==> config.mk <==
export PLATFORM = asap7
export DESIGN_NAME = frame_src_ctrl
export DESIGN_NICKNAME = d
export VERILOG_FILES = /design/src/rtl/frame_src_pkg.sv /design/src/rtl/frame_addr_counter.sv /design/src/rtl/frame_src_ctrl.sv
export SDC_FILE = /design/constraint.sdc
export NUM_CORES = 1
export LEC_CHECK = 0
export ABC_CLOCK_PERIOD_IN_PS = 970
export BUFFER_PORTS_ARGS = -buffer_cell BUFx2_ASAP7_75t_R
export CAP_MARGIN = 5
export CORE_ASPECT_RATIO = 0.7
export CORE_UTILIZATION = 45
export CORNER = TC
export DETAILED_ROUTE_END_ITERATION = 16
export GPL_ROUTABILITY_DRIVEN = 1
export HOLD_SLACK_MARGIN = 6.0
export MAX_ROUTING_LAYER = M5
export PLACE_DENSITY = 0.71
export SYNTH_ARGS = -nofsm -noshare
export SYNTH_HDL_FRONTEND = slang
export SYNTH_HIERARCHICAL = 1
export SYNTH_MINIMUM_KEEP_SIZE = 0
export SYNTH_SLANG_ARGS = --single-unit
==> constraint.sdc <==
# times in ps, capacitances in fF
create_clock -name clk -period 970 [get_ports clk]
set_input_delay 194 -clock clk [delete_from_list [all_inputs] [get_ports clk]]
set_output_delay 194 -clock clk [all_outputs]
set_load 1 [all_outputs]
==> src/rtl/frame_src_pkg.sv <==
// Shared types and default image geometry for the frame-source controller.
package frame_src_pkg;

  typedef enum logic [2:0] {
    IDLE,
    CAM_WAIT,
    CAM_FRAME,
    UART_FRAME,
    HOLD
  } state_t;

  typedef enum logic {
    SRC_UART = 1'b0,
    SRC_CAM  = 1'b1
  } src_t;

  localparam int DEF_DATA_WIDTH = 8;
  localparam int DEF_IMG_WIDTH  = 170;
  localparam int DEF_IMG_HEIGHT = 240;

endpackage

==> src/rtl/frame_addr_counter.sv <==
// Linear frame-buffer address counter: clear, increment, saturate at the last pixel.
module frame_addr_counter #(
  parameter int TOTAL_PIXELS = 40800,
  parameter int ADDR_WIDTH   = $clog2(TOTAL_PIXELS)
) (
  input  logic                  clk,
  input  logic                  reset,
  input  logic                  clear,
  input  logic                  inc,
  output logic [ADDR_WIDTH-1:0] count,
  output logic                  last
);

  localparam logic [ADDR_WIDTH-1:0] LAST_ADDR = ADDR_WIDTH'(TOTAL_PIXELS - 1);
  localparam logic [ADDR_WIDTH-1:0] AFTER_CLR = (TOTAL_PIXELS > 1) ? ADDR_WIDTH'(1) : '0;

  assign last = (count == LAST_ADDR);

  // clear+inc together means the pixel lands at address 0, so the next address is 1
  always_ff @(posedge clk or negedge reset) begin
    if (!reset) begin
      count <= '0;
    end else if (clear) begin
      count <= inc ? AFTER_CLR : '0;
    end else if (inc && !last) begin
      count <= count + ADDR_WIDTH'(1);
    end
  end

endmodule

==> src/rtl/frame_src_ctrl.sv <==
// Selects camera or UART as the frame source per frame, writes pixels linearly
// into the frame buffer and holds each finished frame until downstream acks it.
module frame_src_ctrl
  import frame_src_pkg::*;
#(
  parameter int DATA_WIDTH   = DEF_DATA_WIDTH,
  parameter int IMG_WIDTH    = DEF_IMG_WIDTH,
  parameter int IMG_HEIGHT   = DEF_IMG_HEIGHT,
  parameter int TOTAL_PIXELS = IMG_WIDTH * IMG_HEIGHT,
  parameter int ADDR_WIDTH   = $clog2(TOTAL_PIXELS)
) (
  input  logic                    clk,
  input  logic                    reset,
  input  logic                    mode_req,
  input  logic                    cam_vsync,
  input  logic                    cam_valid,
  input  logic [3*DATA_WIDTH-1:0] cam_rgb,
  input  logic                    uart_pixel_done,
  input  logic [3*DATA_WIDTH-1:0] uart_rgb,
  input  logic                    uart_frame_done,
  input  logic                    frame_ack,
  output logic                    cam_mode,
  output logic                    fb_we,
  output logic [ADDR_WIDTH-1:0]   fb_addr,
  output logic [3*DATA_WIDTH-1:0] fb_wdata,
  output logic                    frame_ready,
  output logic                    busy,
  output logic                    short_frame,
  output logic                    overrun
);

  state_t                  state, next_state;
  src_t                    src_q;
  logic [ADDR_WIDTH-1:0]   cnt;
  logic                    cnt_last, cnt_clear, cnt_inc;
  logic                    wr_en, short_hit, ovr_set, ovr_clr, active_strobe;
  logic [ADDR_WIDTH-1:0]   wr_addr;
  logic [3*DATA_WIDTH-1:0] wr_data;

  frame_addr_counter #(
    .TOTAL_PIXELS(TOTAL_PIXELS),
    .ADDR_WIDTH  (ADDR_WIDTH)
  ) u_cnt (
    .clk  (clk),
    .reset(reset),
    .clear(cnt_clear),
    .inc  (cnt_inc),
    .count(cnt),
    .last (cnt_last)
  );

  assign cam_mode      = (src_q == SRC_CAM);
  assign active_strobe = cam_mode ? cam_valid : uart_pixel_done;

  always_ff @(posedge clk or negedge reset) begin
    if (!reset) state <= IDLE;
    else        state <= next_state;
  end

  always_comb begin
    next_state = state;
    cnt_clear  = 1'b0;
    cnt_inc    = 1'b0;
    wr_en      = 1'b0;
    wr_addr    = cnt;
    wr_data    = '0;
    short_hit  = 1'b0;
    ovr_set    = 1'b0;
    ovr_clr    = 1'b0;
    case (state)
      IDLE: begin
        cnt_clear  = 1'b1;
        next_state = mode_req ? CAM_WAIT : UART_FRAME;
      end
      CAM_WAIT: begin
        if (cam_vsync) begin
          cnt_clear  = 1'b1;
          next_state = CAM_FRAME;
        end
      end
      CAM_FRAME: begin
        if (cam_vsync) begin
          cnt_clear = 1'b1;
          short_hit = (cnt != '0);
        end
        // a pixel coincident with vsync belongs to the new frame
        if (cam_valid) begin
          wr_en   = 1'b1;
          cnt_inc = 1'b1;
          wr_data = cam_rgb;
          wr_addr = cam_vsync ? '0 : cnt;
          if (!cam_vsync && cnt_last) next_state = HOLD;
        end
      end
      UART_FRAME: begin
        if (uart_pixel_done) begin
          wr_en   = 1'b1;
          cnt_inc = 1'b1;
          wr_data = uart_rgb;
          if (cnt_last) next_state = HOLD;
        end
        if (uart_frame_done) next_state = HOLD;
      end
      HOLD: begin
        if (frame_ack) begin
          next_state = IDLE;
          ovr_clr    = 1'b1;
        end else if (active_strobe) begin
          ovr_set = 1'b1;
        end
      end
      default: next_state = IDLE;
    endcase
  end

  // outputs are registered from the decoded next state so they line up with the write
  always_ff @(posedge clk or negedge reset) begin
    if (!reset) begin
      src_q       <= SRC_UART;
      fb_we       <= 1'b0;
      fb_addr     <= '0;
      fb_wdata    <= '0;
      frame_ready <= 1'b0;
      busy        <= 1'b0;
      short_frame <= 1'b0;
      overrun     <= 1'b0;
    end else begin
      if (state == IDLE) src_q <= src_t'(mode_req);
      fb_we <= wr_en;
      if (wr_en) begin
        fb_addr  <= wr_addr;
        fb_wdata <= wr_data;
      end
      frame_ready <= (next_state == HOLD);
      busy        <= (next_state == CAM_WAIT) || (next_state == CAM_FRAME) ||
                     (next_state == UART_FRAME);
      short_frame <= short_hit;
      if (ovr_clr)      overrun <= 1'b0;
      else if (ovr_set) overrun <= 1'b1;
    end
  end

endmodule

==> flow_summary.toml, run 1 <==
[logic_synthesis]
yosys.area.top_type = "DFFASRHQNx1"
yosys-top-cells-area = "DFFASRHQNx1 (50%), OA21x2 (7.1%), AO22x1 (6.4%)"
ys_seq_elements = 64
seq_area_frac_synth_pct = 49.6
avgSynthCellArea_um2 = 0.141
synth_cells = 346
synthFlopType = "DFFASRHQNx1"
ys_async_sr_fraction_pct = 100
synthAdderAreaFrac_pct = 0
yosys.area_share.simple_pct = 16.2
synth_comb_area_leader = "compound AO/OA/AOI/OAI gates"
ys_warn_count = 33
synth_top_cell_area_share_pct = 49.6
synth_cell_types = 32
synth_compound_area_share_pct = 22.8
synth_xor_area_share_pct = 1.34
netlist_area_um2 = 48.9

[sta]
clock.fmax_mhz = 1860
whs_ps = 67.1
min_period_over_period_pct = 55.4
drv_slew = 0
tightest_slew_ps = 230
period_needed_ps = 537
clock-skew-final_ps = 3.79
rsz0062_at_grt = "false"
finalSetupTns_ps = 0
timing.final.hold_violations = 0
maxSlewHeadroom_pct = 28.2
setup_viol = 0

[floorplanning]
die_w_um = 14.5
rows = 32
start_util_pct = 45.6
die_area_um2 = 155
io_pins = 102
core_um2 = 107
die_y_um = 10.7

[layout]
drive_gt1_share_pct = 38.2
area_growth_pct = 24.8
finalNetCount = 559
fillers = 596
num_antenna_cells = 0
finalNonFillerCells = 572

[status]
status = "completed"

[grt]
grt_max_degree = 65
grt_pass1_vias = 3332
grt_pass1_wl_mm = 1.63
grt_overflow = 0
grt_use_total_pct = 10.7

[worst_hold_path]
holdCritPathClass = "register to register"
hold_depth = 1
hp-start = "cam_mode"
hold_end = "cam_mode"

[cts]
clock_latency_ps = 63
ctsLongestPathBuffers = 2
htreeDepth = 3
cts_made_buffers = 9
clkTransAtPathRegs_ps = 22
cts_root_buffer = "BUFx4"
ctsHoldBuffers = 0
cts_setup_buffers = 0
cts_resized = 0
clock-sinks = 64
cts_tree = "done"

[pwr]
ir_drop_v = 0.00119
p_per_area_nw_per_um2 = 4860
p_leak_nw = 44.1

[setup_path]
rrSetupSlack_ps = 474
max_stage_delay_ps = 73
crit_fanout = 26
required_ps = 1015
r2r-end = "u_cnt/count[15]"
crit_type = "input pin to register"
critPathLaunchType = "input pin"
r2r_cells = 9
end_kind = "register"
arrival_ps = 582
cp_slowest_cell = "OR5x1"
timing.rr.start = "state[0]"
crit_start = "cam_valid"
crit_chain = "BUFx2 > NAND2x1 > OR3x1 > AND2x4 > INVx1 > INVx1 > OR5x1 > OR5x1 > XNOR2x1 > AND2x4"

[placed_design]
dpl.cell_count = 556
hpwlAfterDp_um = 757
portBuffers = 101
place_congestion = 0.588

[detailed_routing]
wl_mm = 1.05
viasPerCell = 6.63
first_pass_iters = 3
wl_per_cell_um = 1.83
via_count = 3790
ant_nets = 0
drt_iter0_drc = 115
drc_errors = 0

[flow_run]
max-cap-violations = 0
==> cell usage in the layout (no fill, tap or decap), drive strengths merged, types with 6 or more instances in the layout <==
master | Yosys | routed
NAND2 | 10 | 10
AO21 | 29 | 29
DFFASRHQN | 64 | 64
TIEHI | 2 | 64
OA21 | 34 | 34
INV | 72 | 77
AND3 | 28 | 28
AND2 | 7 | 7
OAI21 | 6 | 6
AO22 | 24 | 24
OR3 | 13 | 13
BUF | 18 | 113
OR4 | 8 | 8
==> worst max-delay path: cells and delay by family <==
| kind | cells | cell delay [ps] |
|---|---|---|
| xor+xnor | 1 | 17 |
| simple gates | 6 | 291 |
| buf+inv | 3 | 76 |
==> worst max-delay path by stage <==
stage          slack, ps              end  cells past startpoint
2_1_floorplan        449  u_cnt/count[15]                     11
3_3_place_gp         379  u_cnt/count[15]                     10
3_5_place_dp         371  u_cnt/count[15]                     10
4_1_cts              437  u_cnt/count[15]                     10
5_1_grt              423  u_cnt/count[15]                     10
6_report             433  u_cnt/count[15]                     10
==> metrics by stage <==
stage	worst slack (ps)	power, mW	util [%]	instance area, µm²
floorplan	449	0.212	-	51.7
global placement	379	0.239	55.3	59.3
detailed placement	371	0.240	55.3	59.3
CTS	437	0.298	56.9	61.1
global route	423	0.309	56.9	61.1
finish	433	0.297	56.9	61.1
==> final cells by class <==
class / count / area (µm²) / share of cell area [%]
inverter: 72 / 3.19 / 5.23
timing repair buffer: 102 / 7.45 / 12.2
clock inverter: 5 / 0.467 / 0.764
tie: 64 / 2.80 / 4.58
multi-input combinational: 190 / 19.8 / 32.3
sequential: 64 / 24.3 / 39.7
tap: 64 / 1.87 / 3.05
clock buffer: 11 / 1.30 / 2.12
==> where the power goes <==
group | switching [mW] | internal [mW]
Combinational | 0.0684 | 0.0646
Clock | 0.0308 | 0.0270
Sequential | 0.0136 | 0.0925
Total | 0.113 | 0.184
==> flip-flops by register name, summed over array words and instances (netlist names) <==
register and flops:
short_frame 1, fb_addr 16, fb_wdata 24, frame_ready 1
cam_mode 1, overrun 1, state 2, u_cnt/count 16
fb_we 1, busy 1
==> metal layers <==
metal  global-route usage, %  up-vias  wire (µm)
M7                         -        -          0
M6                         -        0          0
M5                      2.94        0         53
M4                      3.04       61        125
M3                      13.4      294        423
M2                      21.5     2025        444
M1                         -     1410          -
==> synthesized netlist by cell type (all sizes together), types with 4 or more instances <==
cell and count:
OR3 13, OR2 5, NOR2 5, AND3 28, AO21 29, BUF 18
OAI21 6, AO22 24, AND2 7, INV 72, OR5 5, DFFASRHQN 64
NAND2 10, OA21 34, OA211 4, OR4 8
==> kinds of logic (layout without fill, tap and decap cells) <==
kind of cell    after synthesis  after routing
compound gates              101            101
xor+xnor                      4              4
buf+inv                      90            190
flops                        64             64
other cells                   2             64
simple gates                 85             85
Note: power is estimated with default switching activity, not from simulation.
==> inputs of run 2 (changes only) <==
--- a/config.mk
+++ b/config.mk
@@ -5,7 +5,7 @@
 export SDC_FILE = /design/constraint.sdc
 export NUM_CORES = 1
 export LEC_CHECK = 0
-export ABC_CLOCK_PERIOD_IN_PS = 970
+export ABC_CLOCK_PERIOD_IN_PS = 510
 export BUFFER_PORTS_ARGS = -buffer_cell BUFx2_ASAP7_75t_R
 export CAP_MARGIN = 5
 export CORE_ASPECT_RATIO = 0.7
==> constraint.sdc (replaced) <==
# times in ps, capacitances in fF
create_clock -name clk -period 510 [get_ports clk]
set_input_delay 102 -clock clk [delete_from_list [all_inputs] [get_ports clk]]
set_output_delay 102 -clock clk [all_outputs]
set_load 1 [all_outputs]
==> flow_summary.toml, run 2 (same netlist as run 1, synthesis figures left out) <==
[placed_design]
place_area_um2 = 59.7
portBuffers = 101
dpl.cell_count = 560
hpwlAfterDp_um = 801
place_congestion = 0.591

[cts]
ctsLongestPathBuffers = 2
cts_made_buffers = 9
clock_latency_ps = 62
cts_root_buffer = "BUFx4"
cts_tree = "done"
clkTransAtPathRegs_ps = 22
clock-sinks = 64
cts_setup_buffers = 0
cts_resized = 0
htreeDepth = 3
ctsHoldBuffers = 0

[sta]
finalSetupTns_ps = 0
clock.fmax_mhz = 2250
min_period_over_period_pct = 87.3
tightest_slew_ps = 223
setup_viol = 0
clock-skew-final_ps = 3.65
period_needed_ps = 445
maxSlewHeadroom_pct = 30.2
rsz0062_at_grt = "false"
drv_slew = 0
timing.final.hold_violations = 0

[setup_path]
end_kind = "register"
crit_cells = 8
cp_slowest_cell = "DFFASRHQNx1"
crit_buf_inv = 2
crit_chain = "OR4x2 > AND2x4 > INVx1 > INVx1 > OR5x1 > OR5x1 > XNOR2x1 > AND2x4"
r2r_cells = 8
max_stage_delay_ps = 102
crit_fanout = 26
required_ps = 555
crit_family = "simple AND/OR/NAND/NOR gates"
critPathLaunchType = "register"
arrival_ps = 490
crit_type = "register to register"

[floorplanning]
start_util_pct = 45.6
die_w_um = 14.5
core_um2 = 107
die_area_um2 = 155
die_y_um = 10.7
rows = 32
io_pins = 102

[grt]
grt_max_degree = 49
grt_pass1_vias = 3494
grt_use_total_pct = 11.2
grt_overflow = 0
grt_pass1_wl_mm = 1.71

[detailed_routing]
ant_nets = 0
m3_length_um = 437
drc_errors = 0
wl_m4_um = 126
first_pass_iters = 4
wl_mm = 1.07
wirelength_m2_um = 454
viasPerCell = 6.62
via_count = 3812
wl_per_cell_um = 1.86
drt_iter0_drc = 107

[worst_hold_path]
hold_depth = 3
holdCritPathClass = "input pin to register"

[layout]
post-route-util_pct = 57.3
finalNonFillerCells = 576
layout_commonest_cell = "BUFx2"
final_area_um2 = 61.4
area_growth_pct = 25.5
regMostFlops = "fb_wdata"
largest_reg_flops = 24
finalNetCount = 563
drive_gt1_share_pct = 38.7
num_antenna_cells = 0
top_regs = "fb_wdata: 24 flops, fb_addr: 16 flops, u_cnt/count: 16 flops"
layout_common_cells = "BUFx2 (101), INVx1 (70), DFFASRHQNx1 (64), TIEHIx1 (64), OA21x2 (34)"

[pwr]
p_leak_nw = 44.7
p_per_area_nw_per_um2 = 9270
ir_drop_v = 0.00194

[status]
status = "completed"

[flow_run]
max-cap-violations = 0
## run 2: cell types whose count changed in the layout (fill, tap and decap cells not counted), sizes merged
| cell | delta |
|---|---|
| BUF | +4 |
## run 2: worst paths after layout
path,start,to,slack [ps]
worst max-delay path,state[0],u_cnt/count[15],65
worst min register to register,cam_mode,cam_mode,63
worst max register to register,state[0],u_cnt/count[15],65
max in group asynchronous,reset,fb_addr[8],330
worst min-delay path,mode_req,cam_mode,61
min in group asynchronous,reset,u_cnt/count[8],74
## run 2: cell type report
type	count	area, µm²
clock buffer	11	1.30
clock inverter	5	0.467
tap	64	1.87
inverter	72	3.19
sequential	64	24.3
tie	64	2.80
fill	597	45.9
multi-input combinational	190	19.8
timing repair buffer	106	7.80
## run 2: routing by layer
metal  GRT usage [%]  vias up  part of all wire [%]
M1                 -     1418                     -
M2              22.9     2052                    42
M3              14.1      287                    41
M4              2.68       55                    12
M5              2.69        0                   4.9
M6                 -        0                     0
M7                 -        -                     0
## run 2: per-stage QoR
stage                     power (mW)  setup WS [ps]  hold WS [ps]
after floorplan                0.404           80.9          59.2
after global placement         0.460           55.4          64.9
after detailed placement       0.462           51.4          64.9
after CTS                      0.572           64.6          59.1
after global routing           0.594           51.0          58.7
final                          0.570           64.9          60.9
## run 2: report_power, final
part	internal (mW)	total [mW]	switching, mW	leakage (nW)
logic	0.126	0.260	0.135	32.5
clock network	0.0517	0.110	0.0578	2.18
registers	0.176	0.200	0.0237	10.0
total	0.353	0.570	0.216	44.7
## run 2: tightest hold or removal path, stage by stage
cell,delay (ps)
BUFx2,15
NOR2x1,12
AOI21x1,9
==> inputs of run 3 (changes only) <==
--- a/config.mk
+++ b/config.mk
@@ -11,11 +11,13 @@
 export CORE_ASPECT_RATIO = 0.7
 export CORE_UTILIZATION = 45
 export CORNER = TC
+export CTS_CLUSTER_DIAMETER = 50
 export DETAILED_ROUTE_END_ITERATION = 16
 export GPL_ROUTABILITY_DRIVEN = 1
 export HOLD_SLACK_MARGIN = 6.0
 export MAX_ROUTING_LAYER = M5
 export PLACE_DENSITY = 0.71
+export REMOVE_ABC_BUFFERS = 1
 export SYNTH_ARGS = -nofsm -noshare
 export SYNTH_HDL_FRONTEND = slang
 export SYNTH_HIERARCHICAL = 1
==> flow_summary.toml, run 3 (same netlist as run 1, synthesis figures left out) <==
[floorplanning]
die_y_um = 10.7
die_w_um = 14.5
io_pins = 102
die_area_um2 = 155
rows = 32
core_um2 = 107
start_util_pct = 45.6

[sta]
maxSlewHeadroom_pct = 57.2
clock.fmax_mhz = 2320
rsz0062_at_grt = "false"
finalSetupTns_ps = 0
min_period_over_period_pct = 84.5
drv_slew = 0
timing.final.hold_violations = 0
setup_viol = 0
whs_ps = 54.3
period_needed_ps = 431
clock-skew-final_ps = 4.27
tightest_slew_ps = 137

[pwr]
p_per_area_nw_per_um2 = 9270
ir_drop_v = 0.00227
p_leak_nw = 44.8

[setup_path]
r2r_cells = 8
arrival_ps = 480
critPathLaunchType = "register"
end_kind = "register"
crit_fanout = 26
required_ps = 559
crit_type = "register to register"

[cts]
cts_resized = 0
clkTransAtPathRegs_ps = 22
clock_latency_ps = 63
ctsLongestPathBuffers = 2
htreeDepth = 3
cts_root_buffer = "BUFx4"
cts_tree = "done"
clock-sinks = 64
cts_made_buffers = 9
cts_setup_buffers = 0
ctsHoldBuffers = 0

[grt]
grt_pass1_wl_mm = 1.67
grt_overflow = 0
grt_max_degree = 41
grt_use_total_pct = 11.1
grt_pass1_vias = 3542

[detailed_routing]
wirelength_m2_um = 416
wl_m4_um = 106
via_count = 3805
first_pass_iters = 4
drt_iter0_drc = 57
wl_mm = 1.06
viasPerCell = 6.59
ant_nets = 0
m3_length_um = 466
drc_errors = 0
wl_per_cell_um = 1.83

[placed_design]
portBuffers = 101
place_area_um2 = 59.8
place_congestion = 0.579
hpwlAfterDp_um = 768

[layout]
drive_gt1_share_pct = 38.8
area_growth_pct = 25.7
layout_common_cells = "BUFx2 (101), INVx1 (70), DFFASRHQNx1 (64), TIEHIx1 (64), OA21x2 (34)"
regMostFlops = "fb_wdata"
fillers = 616
top_regs = "fb_wdata: 24 flops, fb_addr: 16 flops, u_cnt/count: 16 flops"
finalNetCount = 564
regArea_um2 = 24.3
num_antenna_cells = 0
largest_reg_flops = 24
multi_input_area_um2 = 19.8
layout_commonest_cell = "BUFx2"
final_area_um2 = 61.5

[worst_hold_path]
holdCritPathClass = "input pin to async pin"

[status]
status = "completed"

[flow_run]
max-cap-violations = 0
## run 3: cell count changes in the layout (fill, tap and decap cells not counted)
cell    delta
BUFx8      +2
BUFx3      +1
INVx4      +2
INVx6      -1
BUFx10     -1
INVx5      -2
## run 3: where the power goes
part	total (mW)	internal, mW	switching (mW)
sequential	0.196	0.176	0.0197
combinational	0.264	0.127	0.137
clock	0.111	0.0545	0.0563
total	0.571	0.357	0.213
## run 3: worst paths after layout
kind	start	end	slack, ps
max in group asynchronous	reset	fb_wdata[3]	330
min reg2reg	cam_mode	cam_mode	63
min	reset	fb_wdata[9]	54
max reg2reg	state[1]	u_cnt/count[15]	79
max	state[1]	u_cnt/count[15]	79
min in group clk	mode_req	cam_mode	60
## run 3: critical path, stage by stage (launching register included)
cell,delay (ps)
DFFASRHQNx1,92
OR4x2,57
AND2x4,37
INVx1,34
INVx1,22
OR5x1,72
OR5x1,61
XNOR2x1,17
AND2x4,21
## run 3: per-stage QoR
stage          cells  power [mW]  setup WS, ps  utilization (%)
2_1_floorplan    390       0.381          60.7                -
3_3_place_gp     561       0.461          54.8             55.7
3_5_place_dp     561       0.463          50.2             55.7
4_1_cts          577       0.573          78.2             57.3
5_1_grt          577       0.594          64.2             57.3
6_report         577       0.571          78.9             57.3
## run 3: metal layers
| metal | vias up | GRT usage [%] | part of all wire [%] |
|---|---|---|---|
| M5 | 0 | 2.83 | 6.2 |
| M3 | 269 | 15.5 | 44 |
| M7 | - | - | 0 |
| M2 | 2035 | 20.3 | 39 |
| M4 | 81 | 3.22 | 10 |
| M6 | 0 | - | 0 |
| M1 | 1420 | - | - |
## run 3: area by class of cell
class                      instances  share of cell area, %
clock buffer                      12                   2.35
clock inverter                     4                  0.521
inverter                          72                   5.19
multi-input combinational        190                   32.1
sequential                        64                   39.4
tap                               64                   3.03
tie                               64                   4.55
timing repair buffer             107                   12.8
